===== src/rtl/bpfvm_operand_stage_pkg.sv =====
// Shared encodings for the BPF VM operand stage: write destinations, write sources and FSM states.
package bpfvm_operand_stage_pkg;

    localparam int SCRATCH_AW_DEF = 4;
    localparam int DW_DEF         = 32;

    typedef enum logic [1:0] {
        DST_NONE = 2'd0,
        DST_A    = 2'd1,
        DST_X    = 2'd2,
        DST_MEM  = 2'd3
    } dst_e;

    typedef enum logic [2:0] {
        SRC_IMM   = 3'd0,
        SRC_ALU   = 3'd1,
        SRC_MEM   = 3'd2,
        SRC_PKT   = 3'd3,
        SRC_OTHER = 3'd4,
        SRC_LEN   = 3'd5
    } src_e;

    typedef enum logic [1:0] {
        ST_IDLE     = 2'd0,
        ST_WAIT_MEM = 2'd1,
        ST_WAIT_PKT = 2'd2,
        ST_CLEAR    = 2'd3
    } state_e;

    function automatic logic is_reg_dst(input dst_e dst);
        return (dst == DST_A) || (dst == DST_X);
    endfunction

endpackage


===== src/rtl/bpfvm_operand_stage_if.sv =====
// Request/operand bundle between bpfvm_ctrl/ALU (master) and the operand stage (slave).
interface bpfvm_operand_stage_if
    import bpfvm_operand_stage_pkg::*;
#(
    parameter int SCRATCH_AW = 4,
    parameter int DW         = 32
);
    logic                  req;
    dst_e                  req_dst;
    src_e                  req_src;
    logic [SCRATCH_AW-1:0] scratch_addr;
    logic [DW-1:0]         imm;
    logic [DW-1:0]         ALU_out;
    logic [DW-1:0]         pkt_len;
    logic [DW-1:0]         pkt_data;
    logic                  pkt_valid;
    logic                  B_sel;
    logic                  ready;
    logic                  done;
    logic [DW-1:0]         A_operand;
    logic [DW-1:0]         B_operand;
    logic [DW-1:0]         X_reg;

    modport master (
        output req, req_dst, req_src, scratch_addr, imm, ALU_out, pkt_len, pkt_data, pkt_valid, B_sel,
        input  ready, done, A_operand, B_operand, X_reg
    );

    modport slave (
        input  req, req_dst, req_src, scratch_addr, imm, ALU_out, pkt_len, pkt_data, pkt_valid, B_sel,
        output ready, done, A_operand, B_operand, X_reg
    );
endinterface


===== src/rtl/bpfvm_operand_stage_scratch_mem.sv =====
// BPF scratch memory M[]: single port, synchronous write, one-cycle registered read.
module bpfvm_operand_stage_scratch_mem #(
    parameter int AW = 4,
    parameter int DW = 32
) (
    input  logic          clk_i,
    input  logic          rst_i,
    input  logic          we_i,
    input  logic [AW-1:0] addr_i,
    input  logic [DW-1:0] wdata_i,
    output logic [DW-1:0] rdata_o
);
    logic [DW-1:0] mem_q [2**AW];
    logic [DW-1:0] rdata_q;

    // Storage array write port.
    always_ff @(posedge clk_i) begin
        if (we_i) begin
            mem_q[addr_i] <= wdata_i;
        end
    end

    // Registered read port.
    always_ff @(posedge clk_i) begin
        if (rst_i) begin
            rdata_q <= {DW{1'b0}};
        end else begin
            rdata_q <= mem_q[addr_i];
        end
    end

    assign rdata_o = rdata_q;
endmodule


===== src/rtl/bpfvm_operand_stage.sv =====
// BPF VM operand stage: A/X registers, scratch M[], ALU operand muxing.
// Optional BPFVM_SCRATCH_CLEAR_EN: zero M[] word by word after every reset before going ready.
module bpfvm_operand_stage
    import bpfvm_operand_stage_pkg::*;
#(
    parameter int SCRATCH_AW = 4,
    parameter int DW         = 32
) (
    input  logic                   clk_i,
    input  logic                   rst_i,
    bpfvm_operand_stage_if.slave   ops
);
`ifdef BPFVM_SCRATCH_CLEAR_EN
    localparam state_e RST_STATE = ST_CLEAR;
    logic [SCRATCH_AW-1:0] clr_q, clr_d;
`else
    localparam state_e RST_STATE = ST_IDLE;
`endif

    state_e                state_q, state_d;
    dst_e                  pend_q, pend_d;
    logic [DW-1:0]         a_q, a_d, x_q, x_d;
    logic                  done_q, done_d;
    logic                  wr_en_s;
    dst_e                  wr_dst_s;
    logic [DW-1:0]         wr_val_s;
    logic                  mem_we_s;
    logic [SCRATCH_AW-1:0] mem_addr_s;
    logic [DW-1:0]         mem_wdata_s, mem_rdata_s;

    bpfvm_operand_stage_scratch_mem #(.AW(SCRATCH_AW), .DW(DW)) u_scratch (
        .clk_i  (clk_i),
        .rst_i  (rst_i),
        .we_i   (mem_we_s),
        .addr_i (mem_addr_s),
        .wdata_i(mem_wdata_s),
        .rdata_o(mem_rdata_s)
    );

    // Next-state, register write-back and scratch port control.
    always_comb begin
        state_d     = state_q;
        pend_d      = pend_q;
        a_d         = a_q;
        x_d         = x_q;
        done_d      = 1'b0;
        wr_en_s     = 1'b0;
        wr_dst_s    = DST_NONE;
        wr_val_s    = {DW{1'b0}};
        mem_we_s    = 1'b0;
        mem_addr_s  = ops.scratch_addr;
        mem_wdata_s = a_q;
`ifdef BPFVM_SCRATCH_CLEAR_EN
        clr_d       = clr_q;
`endif
        case (state_q)
            ST_IDLE: begin
                if (ops.req) begin
                    done_d = 1'b1;
                    pend_d = ops.req_dst;
                    if (is_reg_dst(ops.req_dst)) begin
                        wr_dst_s = ops.req_dst;
                        case (ops.req_src)
                            SRC_IMM:   begin wr_en_s = 1'b1; wr_val_s = ops.imm;     end
                            SRC_ALU:   begin wr_en_s = 1'b1; wr_val_s = ops.ALU_out; end
                            SRC_LEN:   begin wr_en_s = 1'b1; wr_val_s = ops.pkt_len; end
                            SRC_OTHER: begin
                                wr_en_s  = 1'b1;
                                wr_val_s = (ops.req_dst == DST_A) ? x_q : a_q;
                            end
                            SRC_MEM:   begin done_d = 1'b0; state_d = ST_WAIT_MEM; end
                            SRC_PKT:   begin done_d = 1'b0; state_d = ST_WAIT_PKT; end
                            default:   wr_en_s = 1'b0;
                        endcase
                    end else if (ops.req_dst == DST_MEM) begin
                        // ST stores A (src OTHER), STX stores X (src ALU encoding).
                        case (ops.req_src)
                            SRC_OTHER: begin mem_we_s = 1'b1; mem_wdata_s = a_q; end
                            SRC_ALU:   begin mem_we_s = 1'b1; mem_wdata_s = x_q; end
                            default:   mem_we_s = 1'b0;
                        endcase
                    end else begin
                        mem_we_s = 1'b0;
                    end
                end else begin
                    done_d = 1'b0;
                end
            end
            ST_WAIT_MEM: begin
                wr_en_s  = 1'b1;
                wr_dst_s = pend_q;
                wr_val_s = mem_rdata_s;
                done_d   = 1'b1;
                state_d  = ST_IDLE;
            end
            ST_WAIT_PKT: begin
                if (ops.pkt_valid) begin
                    wr_en_s  = 1'b1;
                    wr_dst_s = pend_q;
                    wr_val_s = ops.pkt_data;
                    done_d   = 1'b1;
                    state_d  = ST_IDLE;
                end else begin
                    state_d  = ST_WAIT_PKT;
                end
            end
`ifdef BPFVM_SCRATCH_CLEAR_EN
            ST_CLEAR: begin
                mem_we_s    = 1'b1;
                mem_addr_s  = clr_q;
                mem_wdata_s = {DW{1'b0}};
                clr_d       = clr_q + {{(SCRATCH_AW-1){1'b0}}, 1'b1};
                if (clr_q == {SCRATCH_AW{1'b1}}) begin
                    state_d = ST_IDLE;
                end else begin
                    state_d = ST_CLEAR;
                end
            end
`endif
            default: state_d = ST_IDLE;
        endcase

        if (wr_en_s && (wr_dst_s == DST_A)) begin
            a_d = wr_val_s;
        end else if (wr_en_s && (wr_dst_s == DST_X)) begin
            x_d = wr_val_s;
        end else begin
            a_d = a_q;
        end
    end

    // State and architectural register update.
    always_ff @(posedge clk_i) begin
        if (rst_i) begin
            state_q <= RST_STATE;
            pend_q  <= DST_NONE;
            a_q     <= {DW{1'b0}};
            x_q     <= {DW{1'b0}};
            done_q  <= 1'b0;
`ifdef BPFVM_SCRATCH_CLEAR_EN
            clr_q   <= {SCRATCH_AW{1'b0}};
`endif
        end else begin
            state_q <= state_d;
            pend_q  <= pend_d;
            a_q     <= a_d;
            x_q     <= x_d;
            done_q  <= done_d;
`ifdef BPFVM_SCRATCH_CLEAR_EN
            clr_q   <= clr_d;
`endif
        end
    end

    assign ops.ready     = (state_q == ST_IDLE);
    assign ops.done      = done_q;
    assign ops.A_operand = a_q;
    assign ops.B_operand = ops.B_sel ? ops.imm : x_q;
    assign ops.X_reg     = x_q;
endmodule


===== src/flat_wrapper.sv =====
// flat-port wrapper written by rule: the top's interface ports become plain ports
module bpfvm_operand_stage_flat import bpfvm_operand_stage_pkg::*;
#(
    parameter int SCRATCH_AW = 4,
    parameter int DW         = 32
)
  (clk_i, rst_i, ops_req, ops_req_dst, ops_req_src, ops_scratch_addr, ops_imm, ops_ALU_out, ops_pkt_len, ops_pkt_data, ops_pkt_valid, ops_B_sel, ops_ready, ops_done, ops_A_operand, ops_B_operand, ops_X_reg);
  bpfvm_operand_stage_if #(.SCRATCH_AW(SCRATCH_AW), .DW(DW)) ops_i ();
  input  logic clk_i;
  input  logic rst_i;
  input wire logic [$bits(ops_i.req)-1:0] ops_req;
  input wire logic [$bits(ops_i.req_dst)-1:0] ops_req_dst;
  input wire logic [$bits(ops_i.req_src)-1:0] ops_req_src;
  input wire logic [$bits(ops_i.scratch_addr)-1:0] ops_scratch_addr;
  input wire logic [$bits(ops_i.imm)-1:0] ops_imm;
  input wire logic [$bits(ops_i.ALU_out)-1:0] ops_ALU_out;
  input wire logic [$bits(ops_i.pkt_len)-1:0] ops_pkt_len;
  input wire logic [$bits(ops_i.pkt_data)-1:0] ops_pkt_data;
  input wire logic [$bits(ops_i.pkt_valid)-1:0] ops_pkt_valid;
  input wire logic [$bits(ops_i.B_sel)-1:0] ops_B_sel;
  output wire logic [$bits(ops_i.ready)-1:0] ops_ready;
  output wire logic [$bits(ops_i.done)-1:0] ops_done;
  output wire logic [$bits(ops_i.A_operand)-1:0] ops_A_operand;
  output wire logic [$bits(ops_i.B_operand)-1:0] ops_B_operand;
  output wire logic [$bits(ops_i.X_reg)-1:0] ops_X_reg;
  assign ops_i.req = ops_req;
  assign ops_i.req_dst = ops_req_dst;
  assign ops_i.req_src = ops_req_src;
  assign ops_i.scratch_addr = ops_scratch_addr;
  assign ops_i.imm = ops_imm;
  assign ops_i.ALU_out = ops_ALU_out;
  assign ops_i.pkt_len = ops_pkt_len;
  assign ops_i.pkt_data = ops_pkt_data;
  assign ops_i.pkt_valid = ops_pkt_valid;
  assign ops_i.B_sel = ops_B_sel;
  assign ops_ready = ops_i.ready;
  assign ops_done = ops_i.done;
  assign ops_A_operand = ops_i.A_operand;
  assign ops_B_operand = ops_i.B_operand;
  assign ops_X_reg = ops_i.X_reg;
  bpfvm_operand_stage #(.SCRATCH_AW(SCRATCH_AW), .DW(DW)) u_core (.clk_i(clk_i), .rst_i(rst_i), .ops(ops_i));
endmodule

===== config.mk =====
export PLATFORM = ihp-sg13g2
export DESIGN_NAME = bpfvm_operand_stage_flat
export DESIGN_NICKNAME = d
export VERILOG_FILES = /design/src/rtl/bpfvm_operand_stage_pkg.sv /design/src/rtl/bpfvm_operand_stage_if.sv /design/src/rtl/bpfvm_operand_stage_scratch_mem.sv /design/src/rtl/bpfvm_operand_stage.sv /design/src/flat_wrapper.sv
export SDC_FILE = /design/constraint.sdc
export NUM_CORES = 1
export LEC_CHECK = 0
export BUFFER_PORTS_ARGS = -buffer_cell sg13g2_buf_2
export CORE_ASPECT_RATIO = 1.25
export CORE_MARGIN = 20
export CORE_UTILIZATION = 55
export CTS_CLUSTER_SIZE = 6
export DETAILED_ROUTE_END_ITERATION = 8
export PLACE_DENSITY = 0.8
export SLEW_MARGIN = 15
export SYNTH_ARGS = -nofsm -noshare
export SYNTH_HDL_FRONTEND = slang
export SYNTH_SLANG_ARGS = --single-unit

===== constraint.sdc =====
create_clock -name clk_i -period 1.95 [get_ports clk_i]
set_input_delay 0.0975 -clock clk_i [delete_from_list [all_inputs] [get_ports clk_i]]
set_output_delay 0.0975 -clock clk_i [all_outputs]
set_load 0.005 [all_outputs]

==> results.toml, run 1 <==
[min_path]
timing.hold.worst.class = "in -> reg"

[cells_and_area]
number_of_flip_flops_in_the_largest_register = 512
diodes = 0
multiInputGateArea_sq_um = 21300
area.growth.synth_to_final_pct = 22.0
fraction_of_final_layout_cells_with_drive_strength_greater_than_1_pct = 16.0
final_net_count = 3148
layout.area.seq_sq_um = 30000
utilization_pct = 68.2
layout.filler_cells = 3945
largest_register = "u_core.u_scratch.mem_q"
final_cells = 3015

[critical_path]
worst-setup-path-type = "reg -> reg"
crit_path_end_kind = "flip-flop"
critPathLaunchType = "flip-flop"
critical_path.top_delay_family = "simple AND/OR/NAND/NOR gates"
slowest_stage = "sg13g2_nor4_1"
critical_path.cell_chain = "or2_1 > nor3_2 > nand3_1 > buf_4 > buf_1 > nor4_1 > buf_2 > buf_2 > mux2_1"
critical_path_required_ns = 2.16
worst_ep_arrival_time_ns = 2.09
crit_buf_inv = 4
timing.critical_path.slowest_cell_delay_ns = 0.31
timing.critical_path.fanout_max = 6
cp_common_cell = "sg13g2_buf_2"

[clocking]
worstSkewPairLatency_ns = 0.34
htreeDepth = 4
cts_sinks = 613
cts.clk_slew.worst_paths_ns = 0.02
cts_root_buf = "sg13g2_buf_16"
tritoncts = "built"
clockBufferDepth = 3
cts_inserted_buffers = 120

[drt]
drt_first_iter_violations = 1138
drc_errors = 0
metal3WireLength_mm = 50.8
first_pass_iters = 5
wl_metal4_mm = 4.05
wl_metal2_mm = 58.9
antenna_violating_nets_post_route = 0
vias = 19400
wire_per_inst_microns = 37.7
totalWireLength_mm = 114
avgViaCountPerCell = 6.43

[run_status]
failing_checks = "max-fanout violations"
outcome = "finished, violations left"

[power]
power_switching_mw = 4.94
combPwrFrac_pct = 4.4
switching_share_pct = 15.2
pwr-share-seq_pct = 53.3
power_per_cell_area_nw_per_um2 = 486
power.ir.vdd_worst_mv = 8.21
power.internal_mw = 27.6
clock_power_share_pct = 42.3
total_leakage_power_nw = 2510

[placement]
place.detailed.hpwl_mm = 85.4
post-place-ws_ns = 0.0496
count_of_port_buffers_added_during_placement = 239
dpl.cell_count = 2876
routabilityCongestion = 0.547

[floorplanning]
nWellTaps = 0
core_sq_um = 98200
die_area_sq_um = 127000
pin_count = 240
start_util_pct = 55.9
chipWidth_microns = 322
num_rows = 92
chipHeight_microns = 393

[timing]
slew-limit-headroom_pct = 83.0
setup_viol = 0
final_critical_path_setup_slack_ns = 0.0762
timing.clock.skew_ns = 0.0108
achievable-frequency_ghz = 0.534
final_hold_viol_count = 0
fin_crit_sh_pct = 96.1
max_fanout_violation_count = 1
layout_min_cycle_time_ns = 1.87
max_slew.worst_pin.slew_ns = 0.426
slew_violations = 0

[synthesis]
post_synth.cell_area_avg_sq_um = 28.3
top_reg_cell_synth = "sg13g2_dfrbpq_1"
yosys.cell_count.top_type = "sg13g2_dfrbpq_1"
yosysTopAreaCell = "sg13g2_dfrbpq_1"
synth_area_leaders = "sg13g2_dfrbpq_1, sg13g2_mux2_1, sg13g2_mux4_1"
synth_cell_types = 28
ys_ff_latch = 613
share_of_the_synthesized_area_in_the_top_cell_type_pct = 54.8
ys_seq_area_share_pct = 54.8
synth_common_cells = "sg13g2_dfrbpq_1, sg13g2_mux2_1, sg13g2_mux4_1"
syn_area_sq_um = 54800
yosysWarningCount = 1
cell_count_after_synthesis = 1938

[grt]
grt.metal4_usage_pct = 0.618
grt_pass1_vias = 20491
grt_first_pass_wirelength_mm = 167
grt_util_metal2_pct = 28.2
grt_start_max_net_pins = 17
global_route.usage.total_pct = 11.5
initial_antenna_violation_count = 0
metal3_usage_pct = 18.1
globalRouteOverflowTotal = 0
globalRoute.busiestLayer = "Metal2"

[job]
maxCapViolCount = 0
## worst reg2reg max path, stage delays in order (launching register included)
cell	delay, ns
sg13g2_dfrbpq_1	0.20
sg13g2_or2_1	0.18
sg13g2_nor3_2	0.12
sg13g2_nand3_1	0.10
sg13g2_buf_4	0.11
sg13g2_buf_1	0.10
sg13g2_nor4_1	0.31
sg13g2_buf_2	0.26
sg13g2_buf_2	0.18
sg13g2_mux2_1	0.18
## area by class of cell
cell class / count / area share (%)
Timing Repair Buffer: 571 / 7.78
Clock buffer: 129 / 8.74
Tie cell: 613 / 6.65
Clock inverter: 2 / 0.0244
Sequential cell: 613 / 44.9
Multi-Input combinational cell: 1084 / 31.9
Inverter: 3 / 0.0244
## what timing repair did
| action | in CTS | in global routing |
|---|---|---|
| setup endpoints to repair | 0 | 270 |
| endpoints found under the hold margin | 5 | 0 |
| setup buffers | 0 | 1 |
| resized for setup | 0 | 5 |
| hold buffers | 7 | 0 |
## logic make-up after synthesis
| family | Yosys count | share of synthesized area [%] |
|---|---|---|
| AND/OR/NAND/NOR | 116 | 2.34 |
| buffers and inverters | 240 | 6.33 |
| multiplexers | 801 | 33.5 |
| XOR/XNOR | 1 | 0.0265 |
| other | 1 | 0.0132 |
| AO/OA/AOI/OAI | 166 | 3.06 |
| flip-flops | 613 | 54.8 |
## cells in the final DEF (no fill, tap or decap), drive strengths merged, types with 10 or more instances in the layout
master	netlist	layout
buf	237	693
dfrbpq	613	613
tiehi	1	613
mux2	609	609
mux4	192	192
a21oi	68	68
o21ai	66	66
and2	34	34
and3	32	32
a221oi	32	32
nor4	13	13
nand2	10	10
## final timing paths
check             cells past startpoint               from  slack, ns                       endpoint
setup / recovery                      9  u_core.state_q[0]       0.08  u_core.u_scratch.mem_q[9][13]
hold / removal                        4   ops_pkt_data[23]       0.09       u_core.ops.A_operand[23]
setup reg to reg                      9  u_core.state_q[0]       0.08  u_core.u_scratch.mem_q[9][13]
hold reg to reg                       1  u_core.state_q[0]       0.30              u_core.state_q[1]
## routing by layer
metal | vias to the layer above | part of all wire, %
Metal5 | - | 0.047
Metal4 | 10 | 3.6
Metal3 | 485 | 45
Metal2 | 9355 | 52
Metal1 | 9550 | -
## metrics by stage
stage	total power [mW]	hold slack, ns	cell area, sq um	TNS [ns]
floorplan	18.4	0.216	59300	0
global placement	18.8	0.278	60900	0
detailed placement	18.8	0.277	60900	0
CTS	32.5	0.0229	66900	0
global route	33.1	0.00975	66900	-0.0722
finish	32.5	0.0879	66900	0
## power by group through the flow
stage                     Sequential [mW]  Combinational, mW  Clock [mW]
after floorplan                      17.4               1.04           0
after global placement               17.4               1.36           0
after detailed placement             17.4               1.38           0
after CTS                            17.3               1.40        13.8
after global routing                 17.3               1.53        14.2
final                                17.3               1.44        13.8
Power figures use the tool's default switching activity.
==> run 2, diff against run 1 <==
--- a/config.mk
+++ b/config.mk
@@ -8,10 +8,10 @@
 export BUFFER_PORTS_ARGS = -buffer_cell sg13g2_buf_2
 export CORE_ASPECT_RATIO = 1.25
 export CORE_MARGIN = 20
-export CORE_UTILIZATION = 55
+export CORE_UTILIZATION = 60
 export CTS_CLUSTER_SIZE = 6
 export DETAILED_ROUTE_END_ITERATION = 8
-export PLACE_DENSITY = 0.8
+export PLACE_DENSITY = 0.87
 export SLEW_MARGIN = 15
 export SYNTH_ARGS = -nofsm -noshare
 export SYNTH_HDL_FRONTEND = slang
==> results.toml, run 2 (same netlist as run 1, synthesis figures left out) <==
[drt]
first_pass_iters = 5
wire_per_inst_microns = 39.3
totalWireLength_mm = 118
metal3WireLength_mm = 50.3
vias = 20324
wl_metal4_mm = 6.22
avgViaCountPerCell = 6.75
drt_first_iter_violations = 1475
wl_metal2_mm = 61.9
antenna_violating_nets_post_route = 0
drc_errors = 0

[cells_and_area]
final_net_count = 3146
layout.filler_cells = 2955
multiInputGateArea_sq_um = 21400
fraction_of_final_layout_cells_with_drive_strength_greater_than_1_pct = 16.9
layout.cells.most_common_list = "sg13g2_dfrbpq_1, sg13g2_tiehi, sg13g2_mux2_1"
area.growth.synth_to_final_pct = 22.2
number_of_flip_flops_in_the_largest_register = 512
diodes = 0
layout.area.seq_sq_um = 30000
largest_register = "u_core.u_scratch.mem_q"
utilization_pct = 74.6

[placement]
count_of_port_buffers_added_during_placement = 239
place.detailed.hpwl_mm = 82.0
routabilityCongestion = 0.699

[power]
power.ir.vdd_worst_mv = 7.70
total_leakage_power_nw = 2050
power_per_cell_area_nw_per_um2 = 486

[run_status]
failing_checks = "max-fanout violations"
outcome = "finished, violations left"

[clocking]
cts_root_buf = "sg13g2_buf_16"
cts.clk_slew.worst_paths_ns = 0.02
cts_inserted_buffers = 120
htreeDepth = 4
clockBufferDepth = 3
cts_sinks = 613
worstSkewPairLatency_ns = 0.34
tritoncts = "built"

[timing]
fin_crit_sh_pct = 98.5
timing.clock.skew_ns = 0.00938
setup_viol = 0
layout_min_cycle_time_ns = 1.92
max_fanout_violation_count = 1
achievable-frequency_ghz = 0.521
max_slew.worst_pin.slew_ns = 0.581
slew-limit-headroom_pct = 76.8
finalHoldWorstSlack_ns = 0.0879
final_hold_viol_count = 0
slew_violations = 0

[grt]
grt_pass1_vias = 20678
grt_start_max_net_pins = 17
initial_antenna_violation_count = 0
grt_first_pass_wirelength_mm = 173
global_route.usage.total_pct = 12.8
globalRouteOverflowTotal = 0

[critical_path]
worst-setup-path-type = "reg -> reg"
crit_path_end_kind = "flip-flop"
reg2reg_depth = 10
reg_to_reg_endpoint = "u_core.u_scratch.mem_q[0][6]"
timing.critical_path.to = "u_core.u_scratch.mem_q[0][6]"
critPathLaunchType = "flip-flop"
setup.worst_path.start = "u_core.state_q[0]"
critical_path_required_ns = 2.15
timing.critical_path.fanout_max = 8
regToRegSetupSlack_ns = 0.03
worst_ep_arrival_time_ns = 2.12
timing.rr.start = "u_core.state_q[0]"

[floorplanning]
start_util_pct = 61.0
nWellTaps = 0
pin_count = 240
core_sq_um = 89900
num_rows = 88
chipHeight_microns = 378
die_area_sq_um = 117000
chipWidth_microns = 310

[min_path]
min_from = "ops_pkt_data[24]"
timing.hold.worst.class = "in -> reg"
min_path_cells = 4

[job]
maxCapViolCount = 0
-- run 2: changes by cell type in the layout (fill, tap and decap cells not counted) --
cell,before,now
sg13g2_nor4_1,7,1
sg13g2_buf_4,19,34
sg13g2_mux2_1,607,606
sg13g2_buf_8,19,15
sg13g2_buf_1,221,200
sg13g2_nor4_2,6,12
sg13g2_mux2_2,2,3
sg13g2_buf_2,305,313
-- run 2: worst min path at each step --
stage	endpoint	slack, ns
floorplan	u_core.state_q[0]	0.22
global placement	u_core.ops.done	0.26
detailed placement	u_core.ops.done	0.27
CTS	u_core.ops.A_operand[24]	0.04
global route	u_core.ops.X_reg[6]	0.05
finish	u_core.ops.A_operand[24]	0.09
-- run 2: per-stage QoR --
stage / setup WS, ns / cell area, sq um / std cells / power, mW / setup TNS, ns
2_1_floorplan: 0.518 / 59300 / 2550 / 18.4 / 0
3_3_place_gp: 0.0274 / 60800 / 2870 / 18.8 / 0
3_5_place_dp: 0.0103 / 60800 / 2870 / 18.8 / 0
4_1_cts: 0.0252 / 66800 / 3008 / 32.4 / 0
5_1_grt: -0.0441 / 67000 / 3013 / 33.1 / -0.379
6_report: 0.0297 / 67000 / 3013 / 32.6 / 0
-- run 2: area by class of cell --
cell class,count,share of cell area [%]
flip-flops and latches,613,44.8
multi-input cells,1084,31.9
tie cells,613,6.64
clock buffers,129,8.73
clock inverters,2,0.0244
inverters,3,0.0244
repair buffers,569,7.84
-- run 2: worst max-delay path: stages (launching register included) --
cell,delay [ns]
sg13g2_dfrbpq_1,0.19
sg13g2_or2_1,0.18
sg13g2_nor3_2,0.14
sg13g2_nand3_1,0.19
sg13g2_buf_4,0.16
sg13g2_buf_1,0.13
sg13g2_nor4_2,0.13
sg13g2_buf_2,0.14
sg13g2_buf_8,0.11
sg13g2_buf_1,0.19
sg13g2_mux2_1,0.23
-- run 2: layer usage --
metal,track usage [%],up-vias,part of all wire (%)
Metal2,32.9,9957,52
Metal1,-,9533,-
Metal4,0.791,8,5.2
Metal5,0,-,0.021
Metal3,18.9,826,42
-- run 2: timing repair --
action | CTS | global route
hold endpoints to repair | 5 | 0
pin swaps | 0 | 6
setup endpoints to repair | 2 | 287
gates resized for setup | 1 | 31
hold buffers | 7 | 0
setup buffers | 0 | 5
-- run 2: power by group --
part	switching (mW)	internal [mW]	total (mW)
sequential	0.0830	17.2	17.3
clock	4.22	9.58	13.8
combinational	0.707	0.758	1.47
==> run 3, diff against run 2 <==
==> constraint.sdc (replaced) <==
create_clock -name clk_i -period 1.8 [get_ports clk_i]
set_input_delay 0.09 -clock clk_i [delete_from_list [all_inputs] [get_ports clk_i]]
set_output_delay 0.09 -clock clk_i [all_outputs]
set_load 0.005 [all_outputs]
==> results.toml, run 3 (same netlist as run 1, synthesis figures left out) <==
[run_status]
outcome = "finished, violations left"
failing_checks = "max-fanout violations, negative setup slack"

[clocking]
cts_sinks = 613
cts_root_buf = "sg13g2_buf_16"
worstSkewPairLatency_ns = 0.36
tritoncts = "built"
cts.clk_slew.worst_paths_ns = 0.02
clockBufferDepth = 3
cts_inserted_buffers = 120
htreeDepth = 4

[drt]
drt_first_iter_violations = 2160
first_pass_iters = 5
vias = 23120
antenna_violating_nets_post_route = 0
totalWireLength_mm = 150
wire_per_inst_microns = 48.9
avgViaCountPerCell = 7.55
drc_errors = 0

[placement]
area_after_dpl_sq_um = 61000
place.detailed.hpwl_mm = 83.9
post-place-ws_ns = -0.238
count_of_port_buffers_added_during_placement = 239
routabilityCongestion = 0.692

[cells_and_area]
area.growth.synth_to_final_pct = 24.5
final_cell_area_sq_um = 68300
largest_register = "u_core.u_scratch.mem_q"
number_of_flip_flops_in_the_largest_register = 512
final_net_count = 3197
layout.cells.most_common_list = "sg13g2_tiehi, sg13g2_dfrbpq_1, sg13g2_mux2_1"
diodes = 0
fraction_of_final_layout_cells_with_drive_strength_greater_than_1_pct = 18.7
layout.cells.most_common = "sg13g2_tiehi"
layout.filler_cells = 2737

[power]
total_power_mw = 35.8
power.ir.vdd_worst_mv = 7.63
total_leakage_power_nw = 2040
power_per_cell_area_nw_per_um2 = 525

[critical_path]
reg_to_reg_endpoint = "u_core.ops.A_operand[20]"
timing.critical_path.slowest_cell_delay_ns = 0.18
critPathLaunchType = "flip-flop"
regToRegSetupSlack_ns = -0.1
timing.critical_path.fanout_max = 8
cp_common_cell = "sg13g2_buf_1"
crit_path_end_kind = "flip-flop"
reg2reg_depth = 14
slowest_stage = "sg13g2_dfrbpq_1"
critical_path.cell_chain = "or2_1 > nor3_2 > buf_1 > buf_1 > buf_1 > buf_1 > buf_1 > buf_1 > buf_1 > and2_2 > buf_4 > buf_1 > a221oi_1 > a21oi_1"
worst-setup-path-type = "reg -> reg"
timing.rr.start = "u_core.state_q[1]"
worst_ep_arrival_time_ns = 2.09
critical_path_required_ns = 1.99

[grt]
grt.metal4_usage_pct = 2.31
grt_first_pass_wirelength_mm = 197
grt_start_max_net_pins = 17
grt_pass1_vias = 21941
globalRouteOverflowTotal = 0
global_route.usage.total_pct = 14.9
metal3_usage_pct = 21.0
globalRoute.busiestLayer = "Metal2"
grt_util_metal2_pct = 38.3
initial_antenna_violation_count = 0

[floorplanning]
die_area_sq_um = 117000
chipHeight_microns = 378
pin_count = 240
nWellTaps = 0
chipWidth_microns = 310
core_sq_um = 89900
num_rows = 88
start_util_pct = 61.0

[timing]
slew_violations = 0
final_critical_path_setup_slack_ns = -0.0966
slew-limit-headroom_pct = 78.0
final_hold_viol_count = 0
setup_viol = 33
achievable-frequency_ghz = 0.527
fin_crit_sh_pct = 105
layout_min_cycle_time_ns = 1.90
max_fanout_violation_count = 1
timing.clock.skew_ns = 0.0202
finalHoldWorstSlack_ns = 0.0830
rsz_0062_raised_after_global_routing = "yes"
max_slew.worst_pin.slew_ns = 0.552

[min_path]
min_from = "ops_pkt_data[4]"
min_path_cells = 4
holdPathEnd = "u_core.ops.X_reg[4]"
timing.hold.worst.class = "in -> reg"

[job]
maxCapViolCount = 0
## run 3: cell count changes in the layout (fill, tap and decap cells not counted), moves of 4 or more
cell           before  now
sg13g2_mux2_1     606  602
sg13g2_mux2_2       3    7
sg13g2_buf_1      200  194
sg13g2_buf_4       34   39
sg13g2_buf_2      313  326
sg13g2_buf_8       15   47
sg13g2_buf_16     129  136
## run 3: stage by stage
stage | setup TNS (ns) | utilization, % | instances
after CTS | -0.0954 | 74.9 | 3034
after floorplan | 0 | - | 2550
final | -0.686 | 75.9 | 3064
after global routing | -20.60 | 75.9 | 3064
after detailed placement | -19.67 | 67.9 | 2874
after global placement | -4.44 | 67.9 | 2874
## run 3: worst max-delay path, delay by kind of cell (launching register included)
family	cells	cell delay (ns)
simple gates	3	0.46
flops	1	0.18
compound gates	2	0.33
buf+inv	9	0.79
## run 3: how the worst max path moves through the flow
stage	cells after the start	from	end
2_1_floorplan	11	u_core.state_q[1]	u_core.u_scratch.mem_q[7][10]
3_3_place_gp	8	u_core.state_q[0]	u_core.u_scratch.mem_q[14][2]
3_5_place_dp	8	u_core.state_q[0]	u_core.u_scratch.mem_q[14][2]
4_1_cts	9	u_core.state_q[0]	u_core.u_scratch.mem_q[2][21]
5_1_grt	10	u_core.state_q[1]	u_core.u_scratch.mem_q[9][16]
6_report	14	u_core.state_q[1]	u_core.ops.A_operand[20]
## run 3: cell type report
| class | count | area [sq um] | share of cell area [%] |
|---|---|---|---|
| flip-flops and latches | 613 | 30000 | 44.0 |
| multi-input cells | 1084 | 21400 | 31.4 |
| repair buffers | 620 | 6470 | 9.48 |
| clock buffers | 129 | 5850 | 8.57 |
| tie cells | 613 | 4450 | 6.52 |
| clock inverters | 2 | 16.3 | 0.0239 |
| inverters | 3 | 16.3 | 0.0239 |
## run 3: what timing repair did
action                                 CTS  global route
setup buffers                           22            30
endpoints found under the hold margin    5             0
gates resized for setup                 30            96
setup endpoints to repair              432           547
hold buffers                             7             0
pin swaps                                9            17
## run 3: report_power, final
part	total [mW]	internal (mW)	switching (mW)
Combinational	1.71	0.838	0.869
Clock	15.3	10.4	4.96
Sequential	18.8	18.7	0.105
## run 3: per-layer routing
layer	vias up	part of all wire, %	routed length [microns]
Metal3	1693	40	59200
Metal5	-	0.065	97
Metal1	9640	-	-
Metal4	30	11	16500
Metal2	11757	49	74000
